$ cat src/rtl/nn_reset_sequencer.sv
`default_nettype none
// ============================================================================
// Module   : nn_reset_sequencer
// Purpose  : Power-on / software reset generator with staged, ascending
//            per-channel release of active-low reset outputs.
// Revision : 1.0 - initial release
// ============================================================================
module nn_reset_sequencer #(
    parameter int NUM_CHANNELS         = 4,
    parameter int INITIAL_RESET_CYCLES = 5,
    parameter int SW_RESET_CYCLES      = 3,
    parameter int STAGE_GAP_CYCLES     = 2
) (
    input  logic                    clk,
    input  logic                    reset,
    input  logic                    sw_req,
    input  logic [NUM_CHANNELS-1:0] sw_mask,
    output logic                    sw_ack,
    output logic [NUM_CHANNELS-1:0] reset_out,
    output logic                    all_released,
    output logic                    busy
);

    localparam int c_MAX_A   = (INITIAL_RESET_CYCLES > SW_RESET_CYCLES) ?
                               INITIAL_RESET_CYCLES : SW_RESET_CYCLES;
    localparam int c_MAX_CYC = (c_MAX_A > STAGE_GAP_CYCLES) ? c_MAX_A : STAGE_GAP_CYCLES;
    localparam int c_CW      = $clog2(c_MAX_CYC + 1);

    localparam logic [c_CW-1:0] c_INIT_LAST = c_CW'(INITIAL_RESET_CYCLES - 1);
    localparam logic [c_CW-1:0] c_SW_LAST   = c_CW'(SW_RESET_CYCLES - 1);
    localparam logic [c_CW-1:0] c_GAP_LAST  = c_CW'(STAGE_GAP_CYCLES - 1);
    localparam logic [c_CW-1:0] c_CNT_MAX   = '1;
    localparam logic [c_CW-1:0] c_CNT_ONE   = c_CW'(1);

    localparam logic [NUM_CHANNELS-1:0] c_CH_ONE = NUM_CHANNELS'(1);

    localparam logic [1:0] c_ST_HOLD    = 2'd0;
    localparam logic [1:0] c_ST_RELEASE = 2'd1;
    localparam logic [1:0] c_ST_RUN     = 2'd2;
    localparam logic [1:0] c_ST_SW_HOLD = 2'd3;

    logic                    r_sync1;
    logic                    r_sync2;
    logic [1:0]              r_state;
    logic [c_CW-1:0]         r_cnt;
    logic [NUM_CHANNELS-1:0] r_pending;

    logic [NUM_CHANNELS-1:0] w_lowest;
    logic [NUM_CHANNELS-1:0] w_remaining;
    logic                    w_release_now;
    logic                    w_counting;
    logic                    w_accept;

    // Two's-complement trick isolates the lowest set pending bit.
    always_comb begin
        w_lowest    = r_pending & ((~r_pending) + c_CH_ONE);
        w_remaining = r_pending & ~w_lowest;
        w_release_now = 1'b0;
        w_counting    = 1'b0;
        case (r_state)
            c_ST_HOLD: begin
                w_release_now = r_sync2 && (r_cnt == c_INIT_LAST);
                w_counting    = r_sync2;
            end
            c_ST_RELEASE: begin
                w_release_now = (r_cnt == c_GAP_LAST);
                w_counting    = 1'b1;
            end
            c_ST_SW_HOLD: begin
                w_release_now = (r_cnt == c_SW_LAST);
                w_counting    = 1'b1;
            end
            default: begin
                w_release_now = 1'b0;
                w_counting    = 1'b0;
            end
        endcase
        w_accept = (r_state == c_ST_RUN) && sw_req && (sw_mask != '0);
    end

    always_ff @(posedge clk or negedge reset) begin
        if (!reset) begin
            r_sync1 <= 1'b0;
            r_sync2 <= 1'b0;
        end else begin
            r_sync1 <= 1'b1;
            r_sync2 <= r_sync1;
        end
    end

    always_ff @(posedge clk or negedge reset) begin
        if (!reset) begin
            r_state      <= c_ST_HOLD;
            r_cnt        <= '0;
            r_pending    <= '1;
            reset_out    <= '0;
            sw_ack       <= 1'b0;
            all_released <= 1'b0;
            busy         <= 1'b1;
        end else begin
            sw_ack <= 1'b0;
            if (w_release_now) begin
                reset_out <= reset_out | w_lowest;
                r_pending <= w_remaining;
                r_cnt     <= '0;
                // The final release and the entry into RUN share one edge.
                if (w_remaining == '0) begin
                    r_state      <= c_ST_RUN;
                    all_released <= 1'b1;
                    busy         <= 1'b0;
                end else begin
                    r_state <= c_ST_RELEASE;
                end
            end else if (w_accept) begin
                r_pending    <= sw_mask;
                reset_out    <= reset_out & ~sw_mask;
                sw_ack       <= 1'b1;
                r_cnt        <= '0;
                r_state      <= c_ST_SW_HOLD;
                all_released <= 1'b0;
                busy         <= 1'b1;
            end else if (w_counting && (r_cnt != c_CNT_MAX)) begin
                r_cnt <= r_cnt + c_CNT_ONE;
            end
        end
    end

endmodule
`default_nettype wire

$ cat config.mk
export PLATFORM = asap7
export DESIGN_NAME = nn_reset_sequencer
export DESIGN_NICKNAME = d
export VERILOG_FILES = /design/src/rtl/nn_reset_sequencer.sv
export SDC_FILE = /design/constraint.sdc
export NUM_CORES = 1
export LEC_CHECK = 0
export BUFFER_PORTS_ARGS = -buffer_cell BUFx2_ASAP7_75t_R
export CELL_PAD_IN_SITES_DETAIL_PLACEMENT = 0
export CELL_PAD_IN_SITES_GLOBAL_PLACEMENT = 1
export CORE_ASPECT_RATIO = 1.1
export CORE_MARGIN = 0.5
export CORE_UTILIZATION = 41
export CORNER = TC
export DETAILED_ROUTE_END_ITERATION = 6
export GPL_TIMING_DRIVEN = 0
export PLACE_DENSITY_LB_ADDON = 0.1
export SLEW_MARGIN = 20
export SYNTH_ARGS = -nofsm -noshare
export SYNTH_HDL_FRONTEND = slang
export SYNTH_SLANG_ARGS = --single-unit
$ cat constraint.sdc
# times in ps, capacitances in fF
create_clock -name clk -period 210 [get_ports clk]
set_input_delay 63 -clock clk [delete_from_list [all_inputs] [get_ports clk]]
set_output_delay 63 -clock clk [all_outputs]
set_load 0.5 [all_outputs]
==> results of run 1 <==
sequential cells by signal, indices dropped and copies added, names as in the netlist:
signal and cells:
r_pending 4, all_released 1, r_sync1 1, sw_ack 1, busy 1, r_state 2, r_sync2 1, reset_out 4
r_cnt 3
metrics by stage:
stage / power, mW / hold WS, ps / utilization, %
2_1_floorplan: 0.3913 / 36.33 / -
3_3_place_gp: 0.4339 / 46.84 / 53.01
3_5_place_dp: 0.4353 / 47.45 / 53.01
4_1_cts: 0.5275 / 22.69 / 56.61
5_1_grt: 0.5594 / 22.28 / 57.34
6_report: 0.5374 / 23.04 / 57.34
per-layer routing:
metal,vias up,part of all wire [%],wire length (µm)
M6,0,0,0
M3,45,50,108
M4,10,7.0,15
M1,355,-,-
M2,514,39,83
M5,0,2.8,6
M7,-,0,0
worst max-delay path, delay by kind of cell, from the launching register on:
| family | cells | cell delay, ps |
|---|---|---|
| AND/OR/NAND/NOR | 3 | 112 |
| AO/OA/AOI/OAI | 1 | 31 |
| flip-flops | 1 | 80 |
cells in the mapped netlist, drive strengths merged:
master	n
MAJ	1
OR4	3
NAND3	2
AO221	2
AND2	3
AOI22	1
OA31	1
OR5	2
BUF	2
NOR3	1
NAND2	6
AND4	1
DFFASRHQN	18
AND3	3
OA211	1
INV	17
TIEHI	1
NOR2	2
OA21	2
AOI21	3
AO21	3
AO32	4
OAI21	3
OR3	1
layout by cell type, fill, tap and decap left out, types with 2 or more instances in the layout:
cell,instances
TIEHIx1_ASAP7_75t_R,19
DFFASRHQNx1_ASAP7_75t_R,18
INVx1_ASAP7_75t_R,15
BUFx3_ASAP7_75t_R,14
BUFx2_ASAP7_75t_R,13
NAND2x1_ASAP7_75t_R,5
AND2x2_ASAP7_75t_R,3
AOI21x1_ASAP7_75t_R,3
AO21x1_ASAP7_75t_R,3
OAI21x1_ASAP7_75t_R,3
AND3x1_ASAP7_75t_R,3
AO32x1_ASAP7_75t_R,3
INVx2_ASAP7_75t_R,2
OR4x2_ASAP7_75t_R,2
OA21x2_ASAP7_75t_R,2
AO221x1_ASAP7_75t_R,2
NOR2x1_ASAP7_75t_R,2
where the power goes:
group | internal, mW | leakage (nW) | switching (mW)
Combinational | 0.151 | 7.43 | 0.129
Sequential | 0.160 | 3.09 | 0.0350
Clock | 0.0307 | 0.443 | 0.0307
Total | 0.342 | 11.0 | 0.195
logic make-up after synthesis:
kind of cell,after synthesis
AO/OA/AOI/OAI,20
adder cells (fa/ha/maj),1
buffers and inverters,19
flip-flops,18
other,1
AND/OR/NAND/NOR,24
path summary, 6_finish.rpt:
path                                 to        from  cells after the start
setup / recovery           r_pending[1]  r_state[1]                      4
max in group asynchronous          busy       reset                      1
setup reg to reg           r_pending[1]  r_state[1]                      4
hold / removal             all_released       reset                      1
hold reg to reg                 r_sync2     r_sync1                      1
min in group clk           r_pending[0]  sw_mask[0]                      2
area by class of cell:
type                            instances  share of cell area [%]
Timing Repair Buffer                   23                   10.74
Multi-Input combinational cell         45                   30.12
Tie cell                               19                   4.782
Sequential cell                        18                   39.26
Inverter                               17                   4.446
Clock buffer                            4                   2.265
Tap cell                               42                   7.047
Buffer                                  2                   1.342
repair_timing:
item                                    4_1_cts  5_1_grt
gates resized for setup                       0        3
endpoints found under the setup margin       17       18
setup buffers                                 8        2
pin swaps                                     3        0
==> summary.md, run 1 <==
For the H-tree depth, the log shows 1. VDD sags by at most 14020 µV. The M2 capacity usage during global routing was 14.75%; the fraction of synthesized cell area in xor and xnor cells was 0%. The cell total after placement was 156. The critical path start-end classification is reg2reg.

By area, the combinational part of the netlist is dominated by simple AND/OR/NAND/NOR gates. The logs give 31 for the number of library cell types mapped by synthesis and 0.4870 for the routability congestion estimate. The logs give 21 for the number of core rows and -31.03 ps for the post-route worst setup slack. For the final database, setup skew stands at 3.866 ps. The share of synthesized cell area in and, or, nand and nor gates is 20.47%. For this block, the via count after detailed routing is 924. For the M3 demand-to-capacity share in global routing, the log shows 12.61%. The master cell of the clock root buffer is BUFx2_ASAP7_75t_R. The first detailed-routing pass ran for 2 iterations. Entering global routing, the biggest net connects 19 pins. Port buffering added 13 buffers. The die extent in y came out at 6.930 µm. Synthesis inferred 18 register bits.

The worst setup path is launched from a flip-flop. The share of cells above drive strength 1 was 35.94%; the mean cell area of the mapped netlist was 0.1579 µm². In this run the count of I/O pins placed on the die edge is 14.

Along the worst path, the maximum fanout reaches 9. The signal on the critical path passes through NAND2x2, OR5x1, NAND3x2, AO221x1. Prior to clock tree synthesis, the placed netlist has a worst setup slack of -44.83 ps. Number of standard cells after synthesis: 83.

Top cell type by total area after synthesis: DFFASRHQNx1_ASAP7_75t_R. In the final design database the tool counted 136 nets. The delay of the slowest cell on the worst path is 80 ps. The run gives 2.081% as the global-route M4 utilization. Measured along the x axis, the die boundary spans 6.391 µm.

Power spread over the standard cell area amounts to 30920 nW/µm². Adding up every negative setup slack in the final design gives -378.3 ps. The post-route fraction of the period consumed by the critical path was 114.8%.

The post-detailed-placement cell area is 16.07 µm². For the pin with the worst max-slew slack, the measured transition is 86.89 ps. The area inside the core boundary is 30.31 µm², and the netlist area before placement is 13.11 µm². The logs give 0 for the max-slew violation total from the final report and 0 for the post-cts hold buffer count. The final antenna diode count is 0, and the buffer depth of the longest clock path is 2. Summed over all layers, the global routing overflow is 0. Using the TritonRoute via totals, the vias-per-cell ratio works out to 5.435.

The first global-routing pass estimated 371 µm of wire. The half-perimeter wire length of the detailed placement result was 153.4 µm; the area of all sequential standard cells was 6.823 µm². The logs give 45 ps for the clock latency on the worst-skew pair and 170 for the count of non-filler cells in the finished layout. The min-delay analysis places its worst path in the category in2async. Achievable frequency: 4.149 GHz. The initial utilization of the core area, before any placement, comes to 43.24%. Across all register-to-register paths, the minimum setup slack is -31 ps.

For the area of the multi-input gates, the log shows 5.234 µm². The number of clock sinks came out at 18. For the arrival time at the worst endpoint, the log shows 269 ps.

The finished cells cover 17.38 µm². The number of global-route vias before repair came out at 900. The worst max-slew margin expressed relative to the limit was 72.85%; the global-route usage over all layers was 6.461%. The final reports fail on negative setup slack.

In the routed design, unresolved DRC markers number 0. Relative to the synthesized area, the layout overhead comes to 32.60%. Summing the areas of all fa, ha and maj instances in the mapped netlist gives 1.001% of the synthesized area.

In the post-synthesis netlist, the biggest area contributors are DFFASRHQNx1_ASAP7_75t_R, INVx1_ASAP7_75t_R, NAND2x1_ASAP7_75t_R, AO32x1_ASAP7_75t_R, AOI21x1_ASAP7_75t_R. The tool flagged a number of max-cap violations equal to 0. The tools report the static leakage as 10.96 nW.

For this design, the slowest cell found on the critical path is DFFASRHQNx1_ASAP7_75t_R. The synthesized netlist devotes 18.46% of its cell area to compound gates. The tools report the violation count after the first detailed-route iteration as 34. Of the synthesized area, sequential elements account for 52.06%. Fill cells in the final layout number 178. The flow ran to the end, but the final reports show violations. The total number of yosys warnings is 1, and the clock buffer count from CTS is 3. The worst setup path is captured at a flip-flop.

M2 is the most crowded layer. The worst path needs 241.0 ps of the cycle, external delays included. After detailed routing, the average wire length per cell comes to 1.259 µm.

After clock tree synthesis, the clock-pin slew on the worst setup and hold paths is 31 ps. For the final hold violation count, the log shows 0. Setup-violating endpoint count in the final report: 15. For the overall routed net length, the log shows 214 µm. After synthesis, the largest area contributor takes up 52.06% of total cell area.

The die covers 44.29 µm². TritonCTS built the clock tree. Data required time at the worst endpoint: 238 ps. Setup repair after global routing could not meet its margin everywhere. Once detail routing completed, the nets flagged for antenna violations numbered 0.
Note: power is estimated with default switching activity, not from simulation.
==> run 2: changes to the inputs <==
--- a/config.mk
+++ b/config.mk
@@ -19,3 +19,4 @@
 export SYNTH_ARGS = -nofsm -noshare
 export SYNTH_HDL_FRONTEND = slang
 export SYNTH_SLANG_ARGS = --single-unit
+export TNS_END_PERCENT = 1
==> summary.md, run 2 (synthesis gave the netlist of run 1 again) <==
The flow ran to the end, but the final reports show violations. The checks that failed: negative setup slack. The tools report the total die area as 44.29 µm² (unchanged). TritonCTS built the clock tree. The arrival time at the worst endpoint is 270 ps (about the same), and the worst max-slew margin expressed relative to the limit is 72.56% (-0.29 points).

The run gives 12 (-65%) as the violation count after the first detailed-route iteration. The tools report the data required time at the worst endpoint as 239 ps (about the same). The horizontal extent of the die works out to 6.391 µm (unchanged). The die extent in y is 6.930 µm (unchanged).

The tools report the final total power as 0.5339 mW (-0.65%). The total of buffers placed on input and output ports came out at 13 (unchanged). Initial core utilization: 43.24% (unchanged).

The post-cts hold buffer count was 0 (unchanged). The final-stage net count is 133 (-2.2%), and the DRC violations left is 0 (unchanged). The tools report the global-route usage over all layers as 6.909% (+0.45 points). The largest individual stage delay along the critical path comes from the cell OR5x1_ASAP7_75t_R. The overall routed net length is 222 µm (+3.7%), and the clock transition time at the flip-flop clock pins of the worst setup and hold paths is 32 ps (about the same).

The tools report the M3 wire length as 117 µm (+8.3%). The master cell of the clock root buffer is BUFx2_ASAP7_75t_R. The largest registers in the layout are r_pending: 4 flops, reset_out: 4 flops, r_cnt: 3 flops.

The power per unit of standard cell area came out at 30800 nW/µm² (-0.40%). The cell family contributing the most delay on the critical path is simple AND/OR/NAND/NOR gates. The routed wirelength normalized by instance count is 1.329 µm (+5.6%). Leaving out fill and tap cells, the most frequent cell in the layout is TIEHIx1_ASAP7_75t_R. The post-route fraction of the period consumed by the critical path came out at 115.1% (+0.33 points). The pin count of the biggest net entering global routing was 19 (unchanged); the H-tree depth was 1 (unchanged). The top cell types in the final layout, fill and taps aside, are TIEHIx1_ASAP7_75t_R, DFFASRHQNx1_ASAP7_75t_R, INVx1_ASAP7_75t_R. The clock buffer count from CTS was 3 (unchanged); the antenna violation net count after detailed routing was 0 (unchanged). Post-detailed-placement cell area: 16.07 µm² (unchanged). The final critical delay including setup and external delays works out to 241.7 ps (+0.6856 ps). The tools report the number of search-and-repair iterations in the first detailed-routing pass as 2 (unchanged). The tools report the number of core rows as 21 (unchanged). The final antenna diode count was 0 (unchanged). The run gives 0 (unchanged) as the max-slew violation total from the final report. The setup path with the least slack is of type reg2reg.

The total grt overflow was 0 (unchanged). The count of vias placed by the detailed router is 929 (+0.54%), and the routed length on M4 is 14 µm (-6.7%). The area overhead of the layout relative to synthesis works out to 32.26%. The setup-violating endpoint count in the final report is 15 (unchanged). The min-delay analysis places its worst path in the category in2async. Routed signal wires occupy layers up through M5. The worst setup path is captured at a flip-flop. The final hold violation count was 0 (unchanged).

The actual slew at the worst max-slew pin is 87.80 ps (+0.9166 ps), and the post-route worst setup slack is -31.71 ps (-0.6856 ps). The run gives 30.31 µm² (unchanged) as the area inside the core boundary. Achievable frequency: 4.137 GHz (-0.28%). The tools report the worst hold-check slack as 20.32 ps (-2.721 ps). For the final core area utilization, the log shows 57.19% (-0.14 points). The clock latency on the worst-skew pair is 45 ps (about the same). Number of global-route vias before repair: 904 (+0.44%). The share of cells above drive strength 1 works out to 35.20% (-0.74 points). For the wire length of the first global-routing pass, the log shows 399 µm (+7.5%).

For the largest clock skew in the final design, the log shows 3.957 ps (+0.09107 ps). The I/O pin count was 14 (unchanged); the delay of the slowest cell on the worst path was 62 ps (-18 ps). The wire length on M2 is 85 µm (+2.4%), and the routability congestion estimate is 0.4833 (-0.76%).

The tools report the post-route cell area as 17.34 µm² (-0.25%). The filler cell count in the final layout was 166 (-6.7%); the mean number of vias per cell was 5.563 (+2.3%). Walking the worst path, the cells encountered are BUFx3, INVx3, OR5x1, NAND3x2, BUFx6f, AO32x1. The minimum setup slack after placement is -45.99 ps (-1.153 ps), and the number of buffers and inverters on the critical path is 3 (+3). STA classifies the critical path startpoint as a flip-flop.

The half-perimeter wire length of the detailed placement result came out at 159.6 µm (+4.0%). The run gives 14780 µV (+5.5%) as the largest vdd supply drop. The logs give 18 (unchanged) for the number of clock sinks and 2 (unchanged) for the buffer depth of the longest clock path.

The reported max-cap violation count was 0 (unchanged). The highest net fanout along the worst path is 5 (-4). The static leakage came out at 11.04 nW (+0.75%). Setup repair after global routing could not meet its margin everywhere.
-- run 2: worst paths after layout --
check                      startpoint            to  slack (ps)  cells past startpoint
max in group asynchronous       reset  r_pending[0]         137                      1
min in group clk           sw_mask[0]  r_pending[0]          41                      2
min reg2reg                   r_sync1       r_sync2          49                      1
max                          r_cnt[0]  reset_out[2]         -32                      6
min                             reset  reset_out[2]          20                      1
max reg2reg                  r_cnt[0]  reset_out[2]         -32                      6
-- run 2: final cells by class --
| type | instances | area, µm² | area share (%) |
|---|---|---|---|
| buffer | 2 | 0.2333 | 1.346 |
| multi-input combinational | 45 | 5.365 | 30.95 |
| clock buffer | 4 | 0.3937 | 2.271 |
| sequential | 18 | 6.823 | 39.36 |
| tap | 42 | 1.225 | 7.065 |
| timing repair buffer | 20 | 1.677 | 9.672 |
| tie | 19 | 0.8311 | 4.794 |
| inverter | 17 | 0.7873 | 4.542 |
-- run 2: what timing repair did --
item                                    4_1_cts  5_1_grt
gates cloned                                  0        0
pin swaps                                     2        4
endpoints found under the setup margin       18       19
setup buffers                                 6        1
gates resized for setup                       6        1
-- run 2: routing by layer --
layer  vias up  GRT usage [%]
M1         348              -
M3          45          13.66
M6           0              0
M2         523          16.47
M4          13          1.987
M7           -              0
M5           0          1.912
-- run 2: report_power, final --
group | switching, mW | internal, mW | leakage [nW]
registers | 0.0367 | 0.160 | 3.09
logic | 0.131 | 0.145 | 7.51
clock network | 0.0312 | 0.0307 | 0.443
-- run 2: through the flow --
stage,cells,TNS [ps]
final,167,-384.4
after CTS,166,-387.0
after global routing,167,-501.4
after detailed placement,156,-527.0
after floorplan,101,-243.0
after global placement,156,-519.9
==> run 3: changes to the inputs <==
--- a/config.mk
+++ b/config.mk
@@ -5,12 +5,13 @@
 export SDC_FILE = /design/constraint.sdc
 export NUM_CORES = 1
 export LEC_CHECK = 0
+export ABC_AREA = 1
 export BUFFER_PORTS_ARGS = -buffer_cell BUFx2_ASAP7_75t_R
 export CELL_PAD_IN_SITES_DETAIL_PLACEMENT = 0
 export CELL_PAD_IN_SITES_GLOBAL_PLACEMENT = 1
 export CORE_ASPECT_RATIO = 1.1
 export CORE_MARGIN = 0.5
-export CORE_UTILIZATION = 41
+export CORE_UTILIZATION = 42
 export CORNER = TC
 export DETAILED_ROUTE_END_ITERATION = 6
 export GPL_TIMING_DRIVEN = 0
==> summary.md, run 3 <==
By instance count, the cell type seen most on the critical path is NAND2x2_ASAP7_75t_R. The logs give 23 (-26%) for the number of library cell types mapped by synthesis and 6 (-6) for the violation count after the first detailed-route iteration. The final critical delay including setup and external delays came out at 243.0 ps (+1.327 ps).

The run gives 8.7% (-2.9 points) as the clock share of power. The internal power summed over all cells is 0.4121 mW (+23%). The total of buffers placed on input and output ports came out at 13 (unchanged).

The most critical setup path has its startpoint at r_state[1]. The arrival time at the worst endpoint was 272 ps (+2 ps). The most instantiated library cell after synthesis is INVx1_ASAP7_75t_R.

The global-route usage over all layers was 7.070% (+0.16 points). Sorting the synthesized cells by area gives the leading types as DFFASRHQNx1_ASAP7_75t_R, NAND2x2_ASAP7_75t_R, NAND2x1_ASAP7_75t_R, INVx1_ASAP7_75t_R, NOR2x2_ASAP7_75t_R. The setup-violating endpoint count in the final report came out at 16 (+1). The largest clock skew in the final design is 3.667 ps (-0.2904 ps), and the post-detailed-placement cell area is 19.48 µm² (+21%).

The routed wirelength normalized by instance count came out at 1.218 µm (-8.4%). The mean number of vias per cell was 5.066 (-8.9%); the buffer depth of the longest clock path was 2 (unchanged). For the overall routed net length, the log shows 257 µm (+16%).

Summed over all instances, the cell type with the most area after synthesis is DFFASRHQNx1_ASAP7_75t_R. The power per unit of standard cell area was 33500 nW/µm² (+8.8%); the pin count of the biggest net entering global routing was 19 (unchanged). The actual slew at the worst max-slew pin is 88.29 ps (+0.4899 ps).

The run gives 239 ps (about the same) as the data required time at the worst endpoint. The cell total after placement is 194 (+24%). Among all stages on the critical path, the largest delay is contributed by DFFASRHQNx1_ASAP7_75t_R.

The library cells used most frequently in the layout, excluding fill and tap cells, are TIEHIx1_ASAP7_75t_R, INVx1_ASAP7_75t_R, DFFASRHQNx1_ASAP7_75t_R. The tools report the logic gate share of total power as 64.1% (+13 points). DRC violations left: 0 (unchanged).

The total of flip-flops plus latches after synthesis is 18 (unchanged). The clock latency on the worst-skew pair came out at 45 ps (about the same). The final-stage net count came out at 171 (+29%). The run gives 16.34 µm² (+25%) as the netlist area before placement. The number of clock sinks was 18 (unchanged); the total grt overflow was 0 (unchanged). The destination of the worst register-to-register timing path was r_pending[3]. Share of the yosys chip area belonging to registers: 41.75% (-10 points). Traced cell by cell, the critical path runs through BUFx3, NAND2x2, NOR2x2, NAND2x2, NAND2x2, NOR2x2, NAND2x1, NAND2x2. The horizontal extent of the die is 6.947 µm (+8.7%), and the die extent in y is 7.542 µm (+8.8%).

The final reports fail on negative setup slack. The switching share of power was 42.68% (+5.5 points). The run finished, with violations left. The run gives 14 (unchanged) as the I/O pin count. In the final layout, the registers with the most flip-flops are r_pending: 4 flops, reset_out: 4 flops, r_cnt: 3 flops. The cell depth of the worst flop-to-flop path came out at 8 (+2). Compared with the post-synthesis result, the final layout area differs by 31.31%. The final antenna diode count is 0 (unchanged).

Largest vdd supply drop: 16260 µV (+10%). The clock transition time at the flip-flop clock pins of the worst setup and hold paths works out to 32 ps (about the same). The tools report the wire length of the first global-routing pass as 465 µm (+17%). In this run the critical register-to-register path is launched from r_state[1]. The critical path start-end classification was reg2reg.

The tools report the sequential fraction of design power as 27.1% (-9.8 points). The startpoint type of the worst setup path was a flip-flop. The post-route fraction of the period consumed by the critical path is 115.7% (+0.63 points).

The share of cells above drive strength 1 works out to 41.72% (+6.5 points). The delay of the slowest cell on the worst path works out to 60 ps (-2 ps). The tools report the total number of yosys warnings as 1 (unchanged). The number of global-route vias before repair came out at 1124 (+24%).

The tools report the post-route worst setup slack as -33.04 ps (-1.327 ps). The most used flip-flop cell after synthesis is DFFASRHQNx1_ASAP7_75t_R. The post-route cell area is 21.46 µm² (+24%), and the setup total negative slack is -309.0 ps (+75.32 ps).

Sorting the synthesized cells by how often they occur yields INVx1_ASAP7_75t_R, DFFASRHQNx1_ASAP7_75t_R, NAND2x1_ASAP7_75t_R. The library cell used most frequently in the layout, excluding fill and tap cells, is TIEHIx1_ASAP7_75t_R. The tools report the static leakage as 14.48 nW (+31%). The worst hold path belongs to the class in2async. Clock buffer count from CTS: 3 (unchanged).

Setup repair after global routing could not meet its margin everywhere. The tools report the capture point of the worst path as r_pending[3]. For the total die area, the log shows 52.39 µm² (+18%). The number of standard cells after synthesis is 115 (+39%), and the routability congestion estimate is 0.4900 (+1.4%). The highest net fanout along the worst path was 5 (unchanged); the count of non-filler cells in the finished layout was 211 (+26%). The initial core utilization was 42.85% (-0.39 points). TritonCTS built the clock tree. The number of search-and-repair iterations in the first detailed-routing pass is 2 (unchanged). Category of the worst setup path capture point: a flip-flop.

The share of the synthesized area in the top cell type was 41.75% (-10 points). The power dissipated by switching net loads came out at 0.3069 mW (+55%). Achievable frequency: 4.115 GHz (-0.55%).

The tools report the master cell of the clock root buffer as BUFx2_ASAP7_75t_R. The run gives 1 (unchanged) as the H-tree depth. The number of core rows is 24 (+14%), and the half-perimeter wire length of the detailed placement result is 202.1 µm (+27%).

The worst hold-check slack was 22.24 ps (+1.916 ps). The final hold violation count is 0 (unchanged). The mean cell area of the mapped netlist is 0.1421 µm² (-10%), and the area inside the core boundary is 38.14 µm² (+26%). For the worst max-slew margin expressed relative to the limit, the log shows 72.41% (-0.15 points). The worst reg-to-reg setup slack was -33 ps (about the same). The count of vias placed by the detailed router was 1069 (+15%); the final core area utilization was 56.27% (-0.92 points). The share of flip-flops with an asynchronous set or reset was 100.0% (unchanged).

The tools report the antenna violation net count after detailed routing as 0 (unchanged). The reported max-cap violation count is 0 (unchanged), and the max-slew violation total from the final report is 0 (unchanged).
run 3: cell types whose count changed after synthesis, moves of 3 or more:
cell                 previous run  this run
INVx1_ASAP7_75t_R              15        19
NAND2x2_ASAP7_75t_R             1        10
NOR2x2_ASAP7_75t_R              0         5
NAND2x1_ASAP7_75t_R             5        12
NOR2x1_ASAP7_75t_R              2         7
OA21x2_ASAP7_75t_R              2         5
AO32x1_ASAP7_75t_R              3         0
AO21x1_ASAP7_75t_R              3         7
run 3: what timing repair did:
item	4_1_cts	5_1_grt
resized for setup	2	8
setup buffers	10	3
hold buffers	0	0
setup endpoints to repair	16	20
gates cloned	0	0
pin swaps	10	2
run 3: critical path: cells and delay by family (launching register included):
kind,cells,cell delay (ps)
flops,1,60
simple gates,7,136
buf+inv,1,28
run 3: cells by family after synthesis:
family | synth area share, %
other cells | 0.2676
flops | 41.75
simple gates | 34.34
xor+xnor | 0.9813
fa+ha+maj | 0.8029
compound gates | 14.18
buf+inv | 7.672
run 3: stage by stage:
| step | power [mW] | worst slack (ps) |
|---|---|---|
| final | 0.7190 | -33.04 |
| after global routing | 0.7500 | -40.30 |
| after CTS | 0.6947 | -34.38 |
| after detailed placement | 0.5851 | -50.59 |
| after global placement | 0.5816 | -49.01 |
| after floorplan | 0.5299 | -30.40 |
run 3: power groups by stage:
stage / Sequential, mW / Clock [mW] / Combinational (mW)
after floorplan: 0.211 / 0 / 0.319
after global placement: 0.216 / 0 / 0.365
after detailed placement: 0.217 / 0 / 0.368
after CTS: 0.195 / 0.0638 / 0.436
after global routing: 0.198 / 0.0668 / 0.485
final: 0.195 / 0.0629 / 0.461
run 3: cell type report:
type,instances,area [µm²]
fill,221,16.68
multi-input combinational,72,8.413
sequential,18,6.823
timing repair buffer,26,2.333
tap,48,1.400
inverter,24,1.268
tie,19,0.8311
clock buffer,4,0.3937
run 3: worst min-delay path by stage:
stage	from	endpoint	slack, ps	cells past startpoint
global placement	r_sync1	r_sync2	47	1
floorplan	reset	busy	36	0
detailed placement	r_sync1	r_sync2	48	1
finish	reset	r_sync2	22	1
CTS	reset	r_cnt[1]	23	1
global route	reset	r_cnt[1]	20	1
run 3: metal layers:
| metal | GRT usage (%) | routed length, µm | vias up |
|---|---|---|---|
| M4 | 1.509 | 6 | 12 |
| M7 | 0 | 0 | - |
| M2 | 14.09 | 101 | 601 |
| M3 | 15.56 | 142 | 27 |
| M5 | 2.968 | 7 | 0 |
| M6 | 0 | 0 | 0 |
| M1 | - | - | 429 |
